### config.mk
export PLATFORM = ihp-sg13g2
export DESIGN_NAME = switch_endpoint
export DESIGN_NICKNAME = d
export VERILOG_FILES = /design/src/rtl/switch_endpoint.sv
export SDC_FILE = /design/constraint.sdc
export NUM_CORES = 1
export LEC_CHECK = 0
export BUFFER_PORTS_ARGS = -buffer_cell sg13g2_buf_2
export CAP_MARGIN = 5
export CORE_UTILIZATION = 54
export DETAILED_ROUTE_END_ITERATION = 10
export PLACE_DENSITY_LB_ADDON = 0.05
export SYNTH_ARGS = -nofsm -noshare
export SYNTH_HDL_FRONTEND = slang
export SYNTH_SLANG_ARGS = --single-unit
export TNS_END_PERCENT = 10
### constraint.sdc
create_clock -name clock -period 1.09 [get_ports clock]
set_input_delay 0.109 -clock clock [delete_from_list [all_inputs] [get_ports clock]]
set_output_delay 0.109 -clock clock [all_outputs]
set_load 0.01 [all_outputs]
### src/rtl/switch_endpoint.sv
// rtl/switch_endpoint.sv - core-side switch endpoint: posted-send FIFO plus blocking-receive sequencer
// Payload lanes carry IEEE-754 single-precision bit patterns, 32 bits per lane.
module switch_endpoint #(
  parameter int WIDTH          = 2,
  parameter int CORE_SIZE      = 3,
  parameter int CORE_ID        = 0,
  parameter int SEND_DEPTH     = 2,
  parameter int CORE_ADDR_SIZE = $clog2(CORE_SIZE)
) (
  input  logic                          clock,
  input  logic                          reset,
  input  logic                          cmd_valid,
  input  logic                          cmd_op,
  input  logic [CORE_ADDR_SIZE-1:0]     cmd_core_idx,
  input  logic [WIDTH-1:0][31:0]        cmd_data,
  output logic                          cmd_ready,
  output logic                          cmd_error,
  output logic                          rsp_valid,
  output logic [CORE_ADDR_SIZE-1:0]     rsp_src,
  output logic [WIDTH-1:0][31:0]        rsp_data,
  output logic                          idle,
  output logic                          send_ready,
  output logic [CORE_ADDR_SIZE-1:0]     send_core_idx,
  output logic [WIDTH-1:0][31:0]        send_data,
  input  logic                          send_ok,
  output logic                          recv_request,
  output logic [CORE_ADDR_SIZE-1:0]     recv_core_idx,
  input  logic                          recv_ready,
  input  logic [WIDTH-1:0][31:0]        recv_data
);

  typedef enum logic [1:0] {R_IDLE, R_REQ, R_WAIT} rstate_e;

  localparam int PTR_W = (SEND_DEPTH > 1) ? $clog2(SEND_DEPTH) : 1;
  localparam int CNT_W = $clog2(SEND_DEPTH + 1);
  localparam logic [PTR_W-1:0] LAST_PTR    = PTR_W'(SEND_DEPTH - 1);
  localparam logic [CNT_W-1:0] FULL_CNT    = CNT_W'(SEND_DEPTH);
  localparam logic [31:0]      CORE_SIZE_U = 32'(CORE_SIZE);
  localparam logic [31:0]      CORE_ID_U   = 32'(CORE_ID);

  rstate_e rstate_q, rstate_d;

  logic [CORE_ADDR_SIZE-1:0] dst_mem_q [SEND_DEPTH];
  logic [WIDTH-1:0][31:0]    data_mem_q [SEND_DEPTH];
  logic [PTR_W-1:0]          rd_ptr_q, wr_ptr_q;
  logic [CNT_W-1:0]          count_q, count_d;

  logic [CORE_ADDR_SIZE-1:0] recv_idx_q, recv_idx_d;
  logic                      rsp_valid_q, rsp_valid_d;
  logic [CORE_ADDR_SIZE-1:0] rsp_src_q, rsp_src_d;
  logic [WIDTH-1:0][31:0]    rsp_data_q, rsp_data_d;
  logic                      cmd_error_q;
  logic                      idle_q;

  logic illegal, accept, push, pop, recv_start;

  assign illegal    = (32'(cmd_core_idx) >= CORE_SIZE_U) || (32'(cmd_core_idx) == CORE_ID_U);
  // Readiness uses pre-edge occupancy, so a same-cycle pop never admits a push into a full FIFO.
  assign cmd_ready  = cmd_op ? (rstate_q == R_IDLE) : (count_q != FULL_CNT);
  assign accept     = cmd_valid && cmd_ready;
  assign push       = accept && !cmd_op && !illegal;
  assign recv_start = accept && cmd_op && !illegal;
  assign pop        = (count_q != '0) && send_ok;

  always_comb begin
    count_d = count_q;
    if (push && !pop) begin
      count_d = count_q + 1'b1;
    end else if (pop && !push) begin
      count_d = count_q - 1'b1;
    end
  end

  always_comb begin
    rstate_d    = rstate_q;
    recv_idx_d  = recv_idx_q;
    rsp_valid_d = 1'b0;
    rsp_src_d   = rsp_src_q;
    rsp_data_d  = rsp_data_q;
    case (rstate_q)
      R_IDLE: begin
        if (recv_start) begin
          recv_idx_d = cmd_core_idx;
          rstate_d   = R_REQ;
        end
      end
      R_REQ: rstate_d = R_WAIT;
      R_WAIT: begin
        if (recv_ready) begin
          rsp_valid_d = 1'b1;
          rsp_src_d   = recv_idx_q;
          rsp_data_d  = recv_data;
          rstate_d    = R_IDLE;
        end
      end
      default: rstate_d = R_IDLE;
    endcase
  end

  always_ff @(posedge clock) begin
    if (reset) begin
      rstate_q    <= R_IDLE;
      rd_ptr_q    <= '0;
      wr_ptr_q    <= '0;
      count_q     <= '0;
      recv_idx_q  <= '0;
      rsp_valid_q <= 1'b0;
      rsp_src_q   <= '0;
      rsp_data_q  <= '0;
      cmd_error_q <= 1'b0;
      idle_q      <= 1'b1;
      for (int i = 0; i < SEND_DEPTH; i++) begin
        dst_mem_q[i]  <= '0;
        data_mem_q[i] <= '0;
      end
    end else begin
      rstate_q    <= rstate_d;
      count_q     <= count_d;
      recv_idx_q  <= recv_idx_d;
      rsp_valid_q <= rsp_valid_d;
      rsp_src_q   <= rsp_src_d;
      rsp_data_q  <= rsp_data_d;
      cmd_error_q <= accept && illegal;
      idle_q      <= (count_d == '0) && (rstate_d == R_IDLE);
      if (push) begin
        dst_mem_q[wr_ptr_q]  <= cmd_core_idx;
        data_mem_q[wr_ptr_q] <= cmd_data;
        wr_ptr_q <= (wr_ptr_q == LAST_PTR) ? '0 : wr_ptr_q + 1'b1;
      end
      if (pop) begin
        rd_ptr_q <= (rd_ptr_q == LAST_PTR) ? '0 : rd_ptr_q + 1'b1;
      end
    end
  end

  assign send_ready    = (count_q != '0);
  assign send_core_idx = dst_mem_q[rd_ptr_q];
  assign send_data     = data_mem_q[rd_ptr_q];
  assign recv_request  = (rstate_q == R_REQ);
  assign recv_core_idx = recv_idx_q;
  assign rsp_valid     = rsp_valid_q;
  assign rsp_src       = rsp_src_q;
  assign rsp_data      = rsp_data_q;
  assign cmd_error     = cmd_error_q;
  assign idle          = idle_q;

endmodule

## Yosys cells after proc, flatten, opt, wreduce, memory -nomap -nowiden

Memories as Yosys holds them, arrays and structs flattened. A register that Yosys moved wholly into a read port is not among the register bits.
Cells that the tools add are included.

- $add $sub $neg: 4
- $lt $le $gt $ge: 1
- Eq/ne operators: 3
- Muxes and demuxes: 24
- Bitwise logic cells: 1
- Reduce and logical (&&, ||, !) cells: 25

Operator list:

| cell | number |
|---|---|
| $mux 64 | 1 |
| $reduce_or 64->1 | 1 |
| $mux 1 | 17 |
| $logic_and 1x1->1 | 10 |
| $mux 2 | 5 |
| $logic_not 2->1 | 4 |
| $pmux 2 s3 | 1 |
| $logic_not 1->1 | 4 |
| $reduce_and 2->1 | 2 |
| $reduce_or 2->1 | 2 |
| $add 1x1->1 const B | 2 |
| $add 2x1->2 const B | 1 |
| $eq 2x1->1 const B | 1 |
| $eq 2x2->1 const B | 1 |
| $ge 2x2->1 const B | 1 |
| $ne 2x2->1 const B | 1 |
| $reduce_bool 2->1 | 1 |
| $sub 2x1->2 const B | 1 |
| $logic_or 1x1->1 | 1 |
| $not 1->1 | 1 |

- Register bits after elaboration: 77
- RAM bits: 132
- Word-level logic and storage cells: 71
- Memories kept: 2

Memories:

| memory | depth | width | read ports | clocked after memory_dff | write ports | line | text |
|---|---|---|---|---|---|---|---|
| data_mem_q | 2 | 64 | 1 | 1 | 2 | 44 | `logic [WIDTH-1:0][31:0] data_mem_q [SEND_DEPTH];` |
| dst_mem_q | 2 | 2 | 1 | 1 | 2 | 43 | `logic [CORE_ADDR_SIZE-1:0] dst_mem_q [SEND_DEPTH];` |

## Longest topological paths before layout

Gate-level depths: netlist (run 1).

- Depth in word-level cells: 11
- Gate-level depth with buffers: 9
- Mapped depth without buffers: 4

## Worst setup path before layout (run 1)

OpenSTA, ideal clock, no wires.

- Path kind: reg2reg
- From: reg count_q[0]
- To: mem data_mem_q[1][33] in the netlist's numbering
- Setup time: 0.128 ns
- Arrival time: 0.868 ns
- Data required time: 0.962 ns
- Slack: 0.094 ns
- Cell stages (with the launch flop): 9
- Buffers on the path: 4
- Clock period less this slack: 0.996 ns
- Cell sequence: dfrbpq_1 nand2b_1 buf_2 and4_1 buf_8 buf_16 buf_16 nand2_2 a21oi_2

RTL lines:

| what | line | text |
|---|---|---|
| from (decl) | 46 | `logic [CNT_W-1:0] count_q, count_d;` |
| from (signal assigned) | 118 | `count_q <= count_d;` |
| to (decl) | 44 |  |

==> impl_metrics.json, run 1 <==
{
  "yosysSeqAreaShare": 0.5570,
  "worstSetupEndpointType": "primary output",
  "power.density_mw_per_mm2": 680.7,
  "nets": 1878,
  "core_mm2": 0.03344,
  "port_buffers": 275,
  "grt_usage": 0.1182,
  "power_leakage_uw": 0.6371,
  "first_global_vias": 9625,
  "ys_ff_latch": 210,
  "htree_levels": 2,
  "cts_made_buffers": 32,
  "clk_path_buf_depth": 3,
  "relSlewSlack": 0.9122,
  "report.power.total_uw": 18540,
  "syn_area_mm2": 0.01847,
  "multi_input_area_mm2": 0.007045,
  "regArea_mm2": 0.01029,
  "worstSkewPairLatency_ns": 0.30,
  "min_period_ns": 1.108,
  "final_area_mm2": 0.02724,
  "drv_fanout": 0,
  "drt_wl_total_um": 43980,
  "worstHoldPathType": "in -> reg",
  "nFillCells": 1229,
  "antenna_found_initial": 0,
  "worst_clock_skew_ns": 0.007345,
  "final_layout_size_suffix_gt1_frac": 0.3146,
  "crit_fanout": 8,
  "setup_viol_count_final": 6,
  "drtAntennaViolNets": 0,
  "timing.final.max_slew_violations": 0,
  "crit_chain": "buf_8, buf_16, mux2_1, buf_2",
  "cts_tree": "done",
  "die_w_um": 219.9,
  "violations": "negative setup slack",
  "metal4_usage": 0.001093,
  "hold_viol_final": 0,
  "die-height_um": 219.9,
  "dpl_cell_area_mm2": 0.02289,
  "fmax_mhz": 902.9,
  "rsz0062_at_grt": "yes",
  "ys_top_cells_by_area": "dfrbpq_1 (56%), nand2_1 (13%), a21oi_1 (8.0%)",
  "top_usage_layer": "Metal2",
  "root_buffer": "buf_8",
  "place_inst": 1560,
  "syn2layout_area_growth_pct": 47.48,
  "start_util": 0.5522,
  "grt_max_degree": 9,
  "row_count": 48,
  "drc": 0,
  "dieArea_mm2": 0.04837,
  "dr.pass1.iters": 4,
  "fin_ws_ns": -0.01755,
  "grt-ovfl-total": 0,
  "metal2_usage": 0.3059,
  "cp.arrival_ns": 1.00,
  "avgRoutedWirePerCell_um": 25.25,
  "drv_cap": 0,
  "cp.required_ns": 0.98,
  "yosysUniqueCellTypes": 27,
  "stdcell_count": 1742,
  "syn_inst": 1015,
  "path_class": "reg -> out",
  "hpwlAfterDp_um": 31220,
  "taps": 0,
  "vias_per_cell": 5.269,
  "cpPeakStageDelay_ns": 0.22,
  "finalCritPeriodShare": 1.016,
  "syn_avg_cell_area_um2": 18.20,
  "yosys_warnings": 1,
  "clk_pin_slew_worst_paths_ns": 0.03,
  "synth_top_area_cell": "dfrbpq_1",
  "grt_util_metal3": 0.1791,
  "ir_drop_v": 0.01781,
  "drtIter0Drc": 434,
  "io_pins": 276,
  "status": "complete, but fails checks",
  "gp_congestion": 0.5903,
  "netlist.area_leader.share": 0.5570,
  "cts.sinks": 210,
  "worstMarginPinSlew_ns": 0.2202,
  "vias": 9179,
  "num_antenna_cells": 0,
  "startpoint_type": "register",
  "cpMaxStageDelayCell": "dfrbpq_2",
  "grt_first_pass_wirelength_um": 67360
}
## cell families (layout without fill, tap and decap cells)
group	count (synthesis)	after routing	synth area share
compound gates	210	210	0.1156
xor+xnor	2	2	0.001572
buf+inv	91	609	0.07093
flops	210	210	0.5570
mux	68	68	0.06680
other cells	1	210	0.0003930
simple gates	433	433	0.1876
## metal layers
| layer | vias up | routed length, um |
|---|---|---|
| Metal1 | 4765 | - |
| Metal2 | 4196 | 24370 |
| Metal3 | 216 | 18410 |
| Metal4 | 2 | 1171 |
| Metal5 | - | 31 |
## critical path: cells and delay by family, from the launching register on
kind	cells	cell delay, ns
flip-flops	1	0.22
multiplexers	1	0.18
buffers and inverters	3	0.29
## path summary, 6_finish.rpt
path	endpoint	slack, ns	start	depth (start not counted)
setup / recovery	send_data[9]	-0.02	register	4
hold / removal	count_q[1]	0.06	send_ok	3
setup reg to reg	data_mem_q[1][0]	0.02	count_q[0]	7
hold reg to reg	data_mem_q[0][14]	0.29	data_mem_q[0][14]	2
## cells in the mapped netlist, drive strengths merged
master  number
mux2        68
nor2b        5
nor4         1
nand2b       2
tiehi        1
dfrbpq     210
nor2         7
nand3        1
inv          6
buf         85
and4         2
a22oi        1
nand4        5
xor2         2
and3         1
and2         4
a21o         3
o21ai        4
a21oi      202
nand2      402
or2          3
## what timing repair did
action	in CTS	in global routing
pin swaps	2	14
endpoints found under the setup margin	65	224
gates cloned	0	0
hold buffers	128	1
setup buffers	7	12
endpoints found under the hold margin	182	1
resized for setup	23	71
## placed cells by master (no fill, tap or decap)
master and count:
and2_1 3, nor2b_1 4, nand2_2 90, nand2b_2 1, nand4_1 5, nor4_1 1, mux2_2 1, tiehi 210
buf_2 298, buf_8 43, and3_1 1, buf_4 15, dfrbpq_2 1, o21ai_1 4, buf_16 38, buf_1 80
and4_2 2, nor2_1 7, inv_1 6, nor2b_2 1, dfrbpq_1 209, and2_2 1, nand2_1 312, a22oi_1 1
mux2_1 67, a21oi_1 145, nand3_1 1, or2_1 3, a21o_1 3, nand2b_1 1, dlygate4sd3_1 129, xor2_1 2
a21oi_2 57
## through the flow
| step | TNS [ns] | setup WS [ns] | hold WS [ns] | util |
|---|---|---|---|---|
| finish | -0.02831 | -0.01755 | 0.05784 | 0.8145 |
| global route | -5.277 | -0.09649 | 0.05406 | 0.8145 |
| CTS | -0.8525 | -0.03301 | 0.001741 | 0.7973 |
| detailed placement | -14.99 | -0.1884 | 0.2821 | 0.6845 |
| global placement | -13.27 | -0.1504 | 0.2786 | 0.6845 |
| floorplan | 0 | 0.09370 | 0.2082 | - |
## state kept, by name, summed over array words and instances (netlist names), named ones only
name           flops
data_mem_q       128
rsp_data          64
dst_mem_q          4
count_q            2
recv_core_idx      2
rsp_src            2
rstate_q           2
cmd_error          1
idle               1
rd_ptr_q           1
rsp_valid          1
wr_ptr_q           1
## cell type report
class | instances | share of cell area
timing repair buffer | 569 | 0.2538
sequential | 210 | 0.3778
tie | 210 | 0.05596
inverter | 6 | 0.001199
multi-input combinational | 713 | 0.2587
clock buffer | 34 | 0.05262
## power breakdown
group          total, uW  switching (uW)  internal (uW)
sequential         10700            54.2          10600
combinational       1470             658            811
clock               6380            2210           4180
(Power assumes the default switching activity.)
==> inputs of run 2 (changes only) <==
- CORE_UTILIZATION: 54 -> 58
- clock period: 1.09 -> 1.4 ns (I/O delays scaled with it)
==> run 2 against run 1 <==
The run now ends clean. Non-clock buffer count fell by 101. Wire length is 0.77% lower. Combinational power down 38%. Sequential power fell by 22%. Via count fell by 3.1%. Die area decreased by 5.8%. Register-to-register slack better by 0.16 ns. Hold slack lost 0.039 ns. Core utilization fell by 0.82 points. Flip-flop and latch count unchanged. Setup slack improved by 0.15 ns. Global-route usage increased by 0.19 points. Critical path type unchanged.
==> impl_metrics.json, run 2 (synthesis gave the netlist of run 1 again) <==
{
  "status": "finished clean",
  "grt_util_metal3": 0.1851,
  "nFillCells": 1234,
  "final_area_mm2": 0.02497,
  "vias_per_cell": 5.420,
  "grt_first_pass_wirelength_um": 63660,
  "cts_tree": "done",
  "num_antenna_cells": 0,
  "hpwlAfterDp_um": 31480,
  "min_period_ns": 1.267,
  "grt_usage": 0.1200,
  "ir_drop_v": 0.01214,
  "die-height_um": 213.4,
  "crit_fanout": 8,
  "start_util": 0.5964,
  "core_mm2": 0.03096,
  "drc": 0,
  "cts.sinks": 210,
  "rsz0062_at_grt": "no",
  "cts_made_buffers": 32,
  "antenna_found_initial": 0,
  "final_layout_size_suffix_gt1_frac": 0.2840,
  "dr.pass1.iters": 5,
  "worstHoldPathType": "in -> reg",
  "taps": 0,
  "cp.arrival_ns": 1.13,
  "place_inst": 1538,
  "drtAntennaViolNets": 0,
  "cp.required_ns": 1.26,
  "grt_max_degree": 9,
  "stdcell_count": 1641,
  "regMostFlops": "data_mem_q",
  "dpl_cell_area_mm2": 0.02240,
  "layout_commonest_cell": "nand2_1",
  "finalCritPeriodShare": 0.9049,
  "power_leakage_uw": 0.5567,
  "relSlewSlack": 0.8941,
  "startpoint_type": "register",
  "worst_clock_skew_ns": 0.006342,
  "port_buffers": 275,
  "drv_cap": 0,
  "multi_input_area_mm2": 0.006869,
  "syn2layout_area_growth_pct": 35.18,
  "io_pins": 276,
  "clk_path_buf_depth": 3,
  "routed-wl-metal3_um": 18390,
  "worstMarginPinSlew_ns": 0.2655,
  "metal2_length_um": 23510,
  "root_buffer": "buf_8",
  "first_global_vias": 9138,
  "hold_viol_final": 0,
  "most-common-layout-cells": "nand2_1 (332), buf_2 (299), tiehi (210)",
  "die_w_um": 213.4,
  "timing.final.max_slew_violations": 0,
  "vias": 8895,
  "gp_congestion": 0.5999,
  "nets": 1777,
  "drtIter0Drc": 573,
  "largest_register_ffs": 128,
  "clk_pin_slew_worst_paths_ns": 0.03,
  "report.power.total_uw": 14230,
  "avgRoutedWirePerCell_um": 26.59,
  "power.density_mw_per_mm2": 569.8,
  "dieArea_mm2": 0.04556,
  "metal4_usage": 0.005234,
  "htree_levels": 2,
  "fmax_mhz": 789.3,
  "drv_fanout": 0,
  "fin_setup_tns_ns": 0,
  "top_usage_layer": "Metal2",
  "row_count": 46,
  "regArea_mm2": 0.01029,
  "metal2_usage": 0.3021,
  "drt_wl_total_um": 43640,
  "worstSetupEndpointType": "primary output",
  "grt-ovfl-total": 0,
  "path_class": "reg -> out",
  "setup_viol_count_final": 0,
  "metal4_length_um": 1656,
  "worstSkewPairLatency_ns": 0.30
}
run 2: cell count changes in the layout (fill, tap and decap cells not counted), sizes merged:
cell / previous run / this run
dlygate4sd3: 129 / 69
buf: 474 / 433
run 2: path summary, 6_finish.rpt:
path	start	to	slack [ns]	depth (start not counted)
worst min-delay path	recv_data[47]	rsp_data[47]	0.02	3
worst max register to register	count_q[0]	data_mem_q[1][9]	0.18	6
worst max-delay path	register	send_data[27]	0.13	4
worst min register to register	data_mem_q[0][30]	data_mem_q[0][30]	0.29	2
run 2: what timing repair did:
| item | in CTS | in global routing |
|---|---|---|
| setup buffers | 0 | 0 |
| endpoints found under the hold margin | 39 | 31 |
| endpoints found under the setup margin | 0 | 31 |
| hold buffers | 39 | 30 |
| gates resized for setup | 0 | 4 |
run 2: where the power goes:
part	internal [uW]	total (uW)	switching, uW
Combinational	446	915	469
Clock	3250	4990	1730
Sequential	8280	8320	46.3
run 2: worst max-delay path: stages (launching register included):
cell and delay (ns):
dfrbpq_2 0.26, buf_8 0.12, buf_2 0.15, mux2_1 0.19, buf_2 0.09
run 2: routing by layer:
metal | vias up | share of wire
Metal1 | 4536 | -
Metal2 | 4102 | 0.54
Metal3 | 241 | 0.42
Metal4 | 16 | 0.038
Metal5 | - | 0.0020
run 2: per-stage QoR:
stage	worst slack, ns	util	hold slack, ns
2_1_floorplan	0.3827	-	0.2392
3_3_place_gp	0.1191	0.7233	0.2835
4_1_cts	0.0002441	0.7901	0.00009293
3_5_place_dp	0.07526	0.7233	0.2891
5_1_grt	0.04590	0.8063	0.0001099
6_report	0.1331	0.8063	0.01879
run 2: area by class of cell:
cell class | instances | share of cell area
Multi-Input combinational cell | 713 | 0.2751
Tie cell | 210 | 0.06105
Sequential cell | 210 | 0.4121
Timing Repair Buffer | 468 | 0.1930
Inverter | 6 | 0.001308
Clock buffer | 34 | 0.05741
==> inputs of run 3 (changes only) <==
--- a/config.mk
+++ b/config.mk
@@ -9,3 +9,3 @@
 export CAP_MARGIN = 5
-export CORE_UTILIZATION = 58
+export CORE_UTILIZATION = 54
 export DETAILED_ROUTE_END_ITERATION = 10
==> constraint.sdc (replaced) <==
create_clock -name clock -period 1.2 [get_ports clock]
set_input_delay 0.12 -clock clock [delete_from_list [all_inputs] [get_ports clock]]
set_output_delay 0.12 -clock clock [all_outputs]
set_load 0.005 [all_outputs]
==> run 3 against run 2 <==
Critical path depth is the same. Via count grew 1.1%. Register-to-register slack got worse by 0.08 ns. Clock skew fell by 0.0012 ns. Final cell count grew 4.9%. Sequential power rose by 17%. Clock power increased by 17%. Final area up 5.6%. Die area up 6.2%. Wire length grew 1.4%. Largest power group unchanged. Highest routed layer unchanged.
==> impl_metrics.json, run 3 (synthesis gave the netlist of run 1 again) <==
{
  "relSlewSlack": 0.9183,
  "first_global_vias": 9600,
  "regMostFlops": "data_mem_q",
  "reg2reg_to": "rsp_data[44]",
  "preCtsSetupSlack_ns": -0.03758,
  "metal2_usage": 0.3035,
  "power_switching_uw": 2625,
  "io_pins": 276,
  "combPwrFrac": 0.073,
  "root_buffer": "buf_8",
  "rsz0062_at_grt": "yes",
  "syn2layout_area_growth_pct": 42.73,
  "cts.sinks": 210,
  "most-common-layout-cells": "nand2_1 (332), buf_2 (305), tiehi (210)",
  "row_count": 48,
  "crit_end": "send_data[13]",
  "gp_congestion": 0.5894,
  "ir_drop_v": 0.02723,
  "grt_util_metal3": 0.1802,
  "power_leakage_uw": 0.6607,
  "drtAntennaViolNets": 0,
  "antenna_found_initial": 0,
  "cp.depth": 4,
  "cts_made_buffers": 32,
  "num_antenna_cells": 0,
  "power.share.clock": 0.347,
  "final_layout_size_suffix_gt1_frac": 0.2865,
  "critPathBufInv": 3,
  "crit_chain": "buf_8, buf_2, mux2_1, buf_2",
  "drtIter0Drc": 423,
  "internal_power_uw": 14120,
  "grt_max_degree": 9,
  "worstSetupEndpointType": "primary output",
  "grt_first_pass_wirelength_um": 67140,
  "nets": 1857,
  "htree_levels": 2,
  "largest_register_ffs": 128,
  "clk_path_buf_depth": 3,
  "switching_share": 0.1568,
  "setup_viol_count_final": 0,
  "grt-ovfl-total": 0,
  "die-height_um": 219.9,
  "path_class": "reg -> out",
  "dieArea_mm2": 0.04837,
  "drc": 0,
  "port_buffers": 275,
  "fin_ws_ns": 0.04193,
  "rrSetupSlack_ns": 0.10,
  "metal4_usage": 0.003825,
  "core_mm2": 0.03344,
  "drt_wl_total_um": 44250,
  "layout_commonest_cell": "nand2_1",
  "finalCritPeriodShare": 0.9651,
  "startpoint_type": "register",
  "cpMaxStageDelayCell": "dfrbpq_2",
  "crit_fanout": 8,
  "taps": 0,
  "r2r_cells": 6,
  "vias_per_cell": 5.224,
  "worstHoldPathType": "in -> reg",
  "start_util": 0.5522,
  "fin_setup_tns_ns": 0,
  "top_usage_layer": "Metal2",
  "cp.arrival_ns": 1.04,
  "avgRoutedWirePerCell_um": 25.71,
  "cts_tree": "done",
  "r2r-start": "rstate_q[1]",
  "clk_pin_slew_worst_paths_ns": 0.03,
  "worstMarginPinSlew_ns": 0.2048,
  "cp.required_ns": 1.08,
  "fmax_mhz": 863.5,
  "nFillCells": 1333,
  "status": "finished clean",
  "cpPeakStageDelay_ns": 0.25,
  "worst_clock_skew_ns": 0.005177,
  "grt_usage": 0.1185,
  "stdcell_count": 1721,
  "min_period_ns": 1.158,
  "dr.pass1.iters": 4,
  "power.density_mw_per_mm2": 635.3,
  "die_w_um": 219.9,
  "hpwlAfterDp_um": 31030,
  "worstSkewPairLatency_ns": 0.30,
  "cpMostUsedCell": "buf_2",
  "report.power.total_uw": 16750,
  "hold_viol_final": 0,
  "drv_fanout": 0,
  "power_frac_seq": 0.580,
  "cp_top_family": "buffers and inverters",
  "drv_cap": 0,
  "timing.final.max_slew_violations": 0,
  "vias": 8990,
  "place_inst": 1546
}
[run 3: cell types whose count changed in the layout (fill, tap and decap cells not counted), sizes merged]
cell	before	now
buf	433	456
dlygate4sd3	69	126
[run 3: how the worst min path moves through the flow]
stage          cells past startpoint                 to               from  slack, ns
3_5_place_dp                       2       rsp_data[33]       rsp_data[33]       0.29
2_1_floorplan                      2  data_mem_q[1][24]       cmd_data[24]       0.22
6_report                           3   data_mem_q[0][2]        cmd_data[2]       0.02
5_1_grt                            3   data_mem_q[0][2]        cmd_data[2]    -0.0006
4_1_cts                            3  data_mem_q[0][11]       cmd_data[11]     0.0001
3_3_place_gp                       2  data_mem_q[0][20]  data_mem_q[0][20]       0.28
[run 3: tightest hold or removal path, delay by kind of cell]
kind,cells,cell delay [ns]
AO/OA/AOI/OAI,1,0.05
buffers and inverters,1,0.07
AND/OR/NAND/NOR,1,0.03
[run 3: layer usage]
metal   vias up  share of wire  wire length (um)
Metal1     4709              -                 -
Metal4        4          0.026              1155
Metal5        -        0.00054                24
Metal2     4105           0.55             24390
Metal3      172           0.42             18690
[run 3: power groups by stage]
| stage | registers (uW) | logic, uW | clock network, uW |
|---|---|---|---|
| 6_report | 9710 | 1220 | 5820 |
| 5_1_grt | 9710 | 1320 | 6090 |
| 4_1_cts | 9710 | 1160 | 5850 |
| 3_5_place_dp | 9790 | 893 | 0 |
| 3_3_place_gp | 9780 | 884 | 0 |
| 2_1_floorplan | 9770 | 507 | 0 |
[run 3: area by class of cell]
| class | count | area, um^2 | share of cell area |
|---|---|---|---|
| clock buffer | 34 | 1433 | 0.05438 |
| multi-input combinational | 713 | 6873 | 0.2607 |
| tie | 210 | 1524 | 0.05782 |
| inverter | 6 | 32.66 | 0.001239 |
| timing repair buffer | 548 | 6207 | 0.2355 |
| sequential | 210 | 10290 | 0.3904 |
[run 3: per-stage QoR]
stage | hold slack, ns | utilization | instance area [um^2]
global placement | 0.2812 | 0.6769 | 22640
finish | 0.01658 | 0.7882 | 26360
CTS | 0.00009581 | 0.7813 | 26130
floorplan | 0.2192 | - | 19990
detailed placement | 0.2875 | 0.6769 | 22640
global route | -0.0005744 | 0.7882 | 26360
[run 3: repair_timing]
item                       CTS  global route
setup buffers                0            15
setup endpoints to repair   54            53
pin swaps                    0             1
hold endpoints to repair   165             4
resized for setup           11            10
hold buffers               123             3
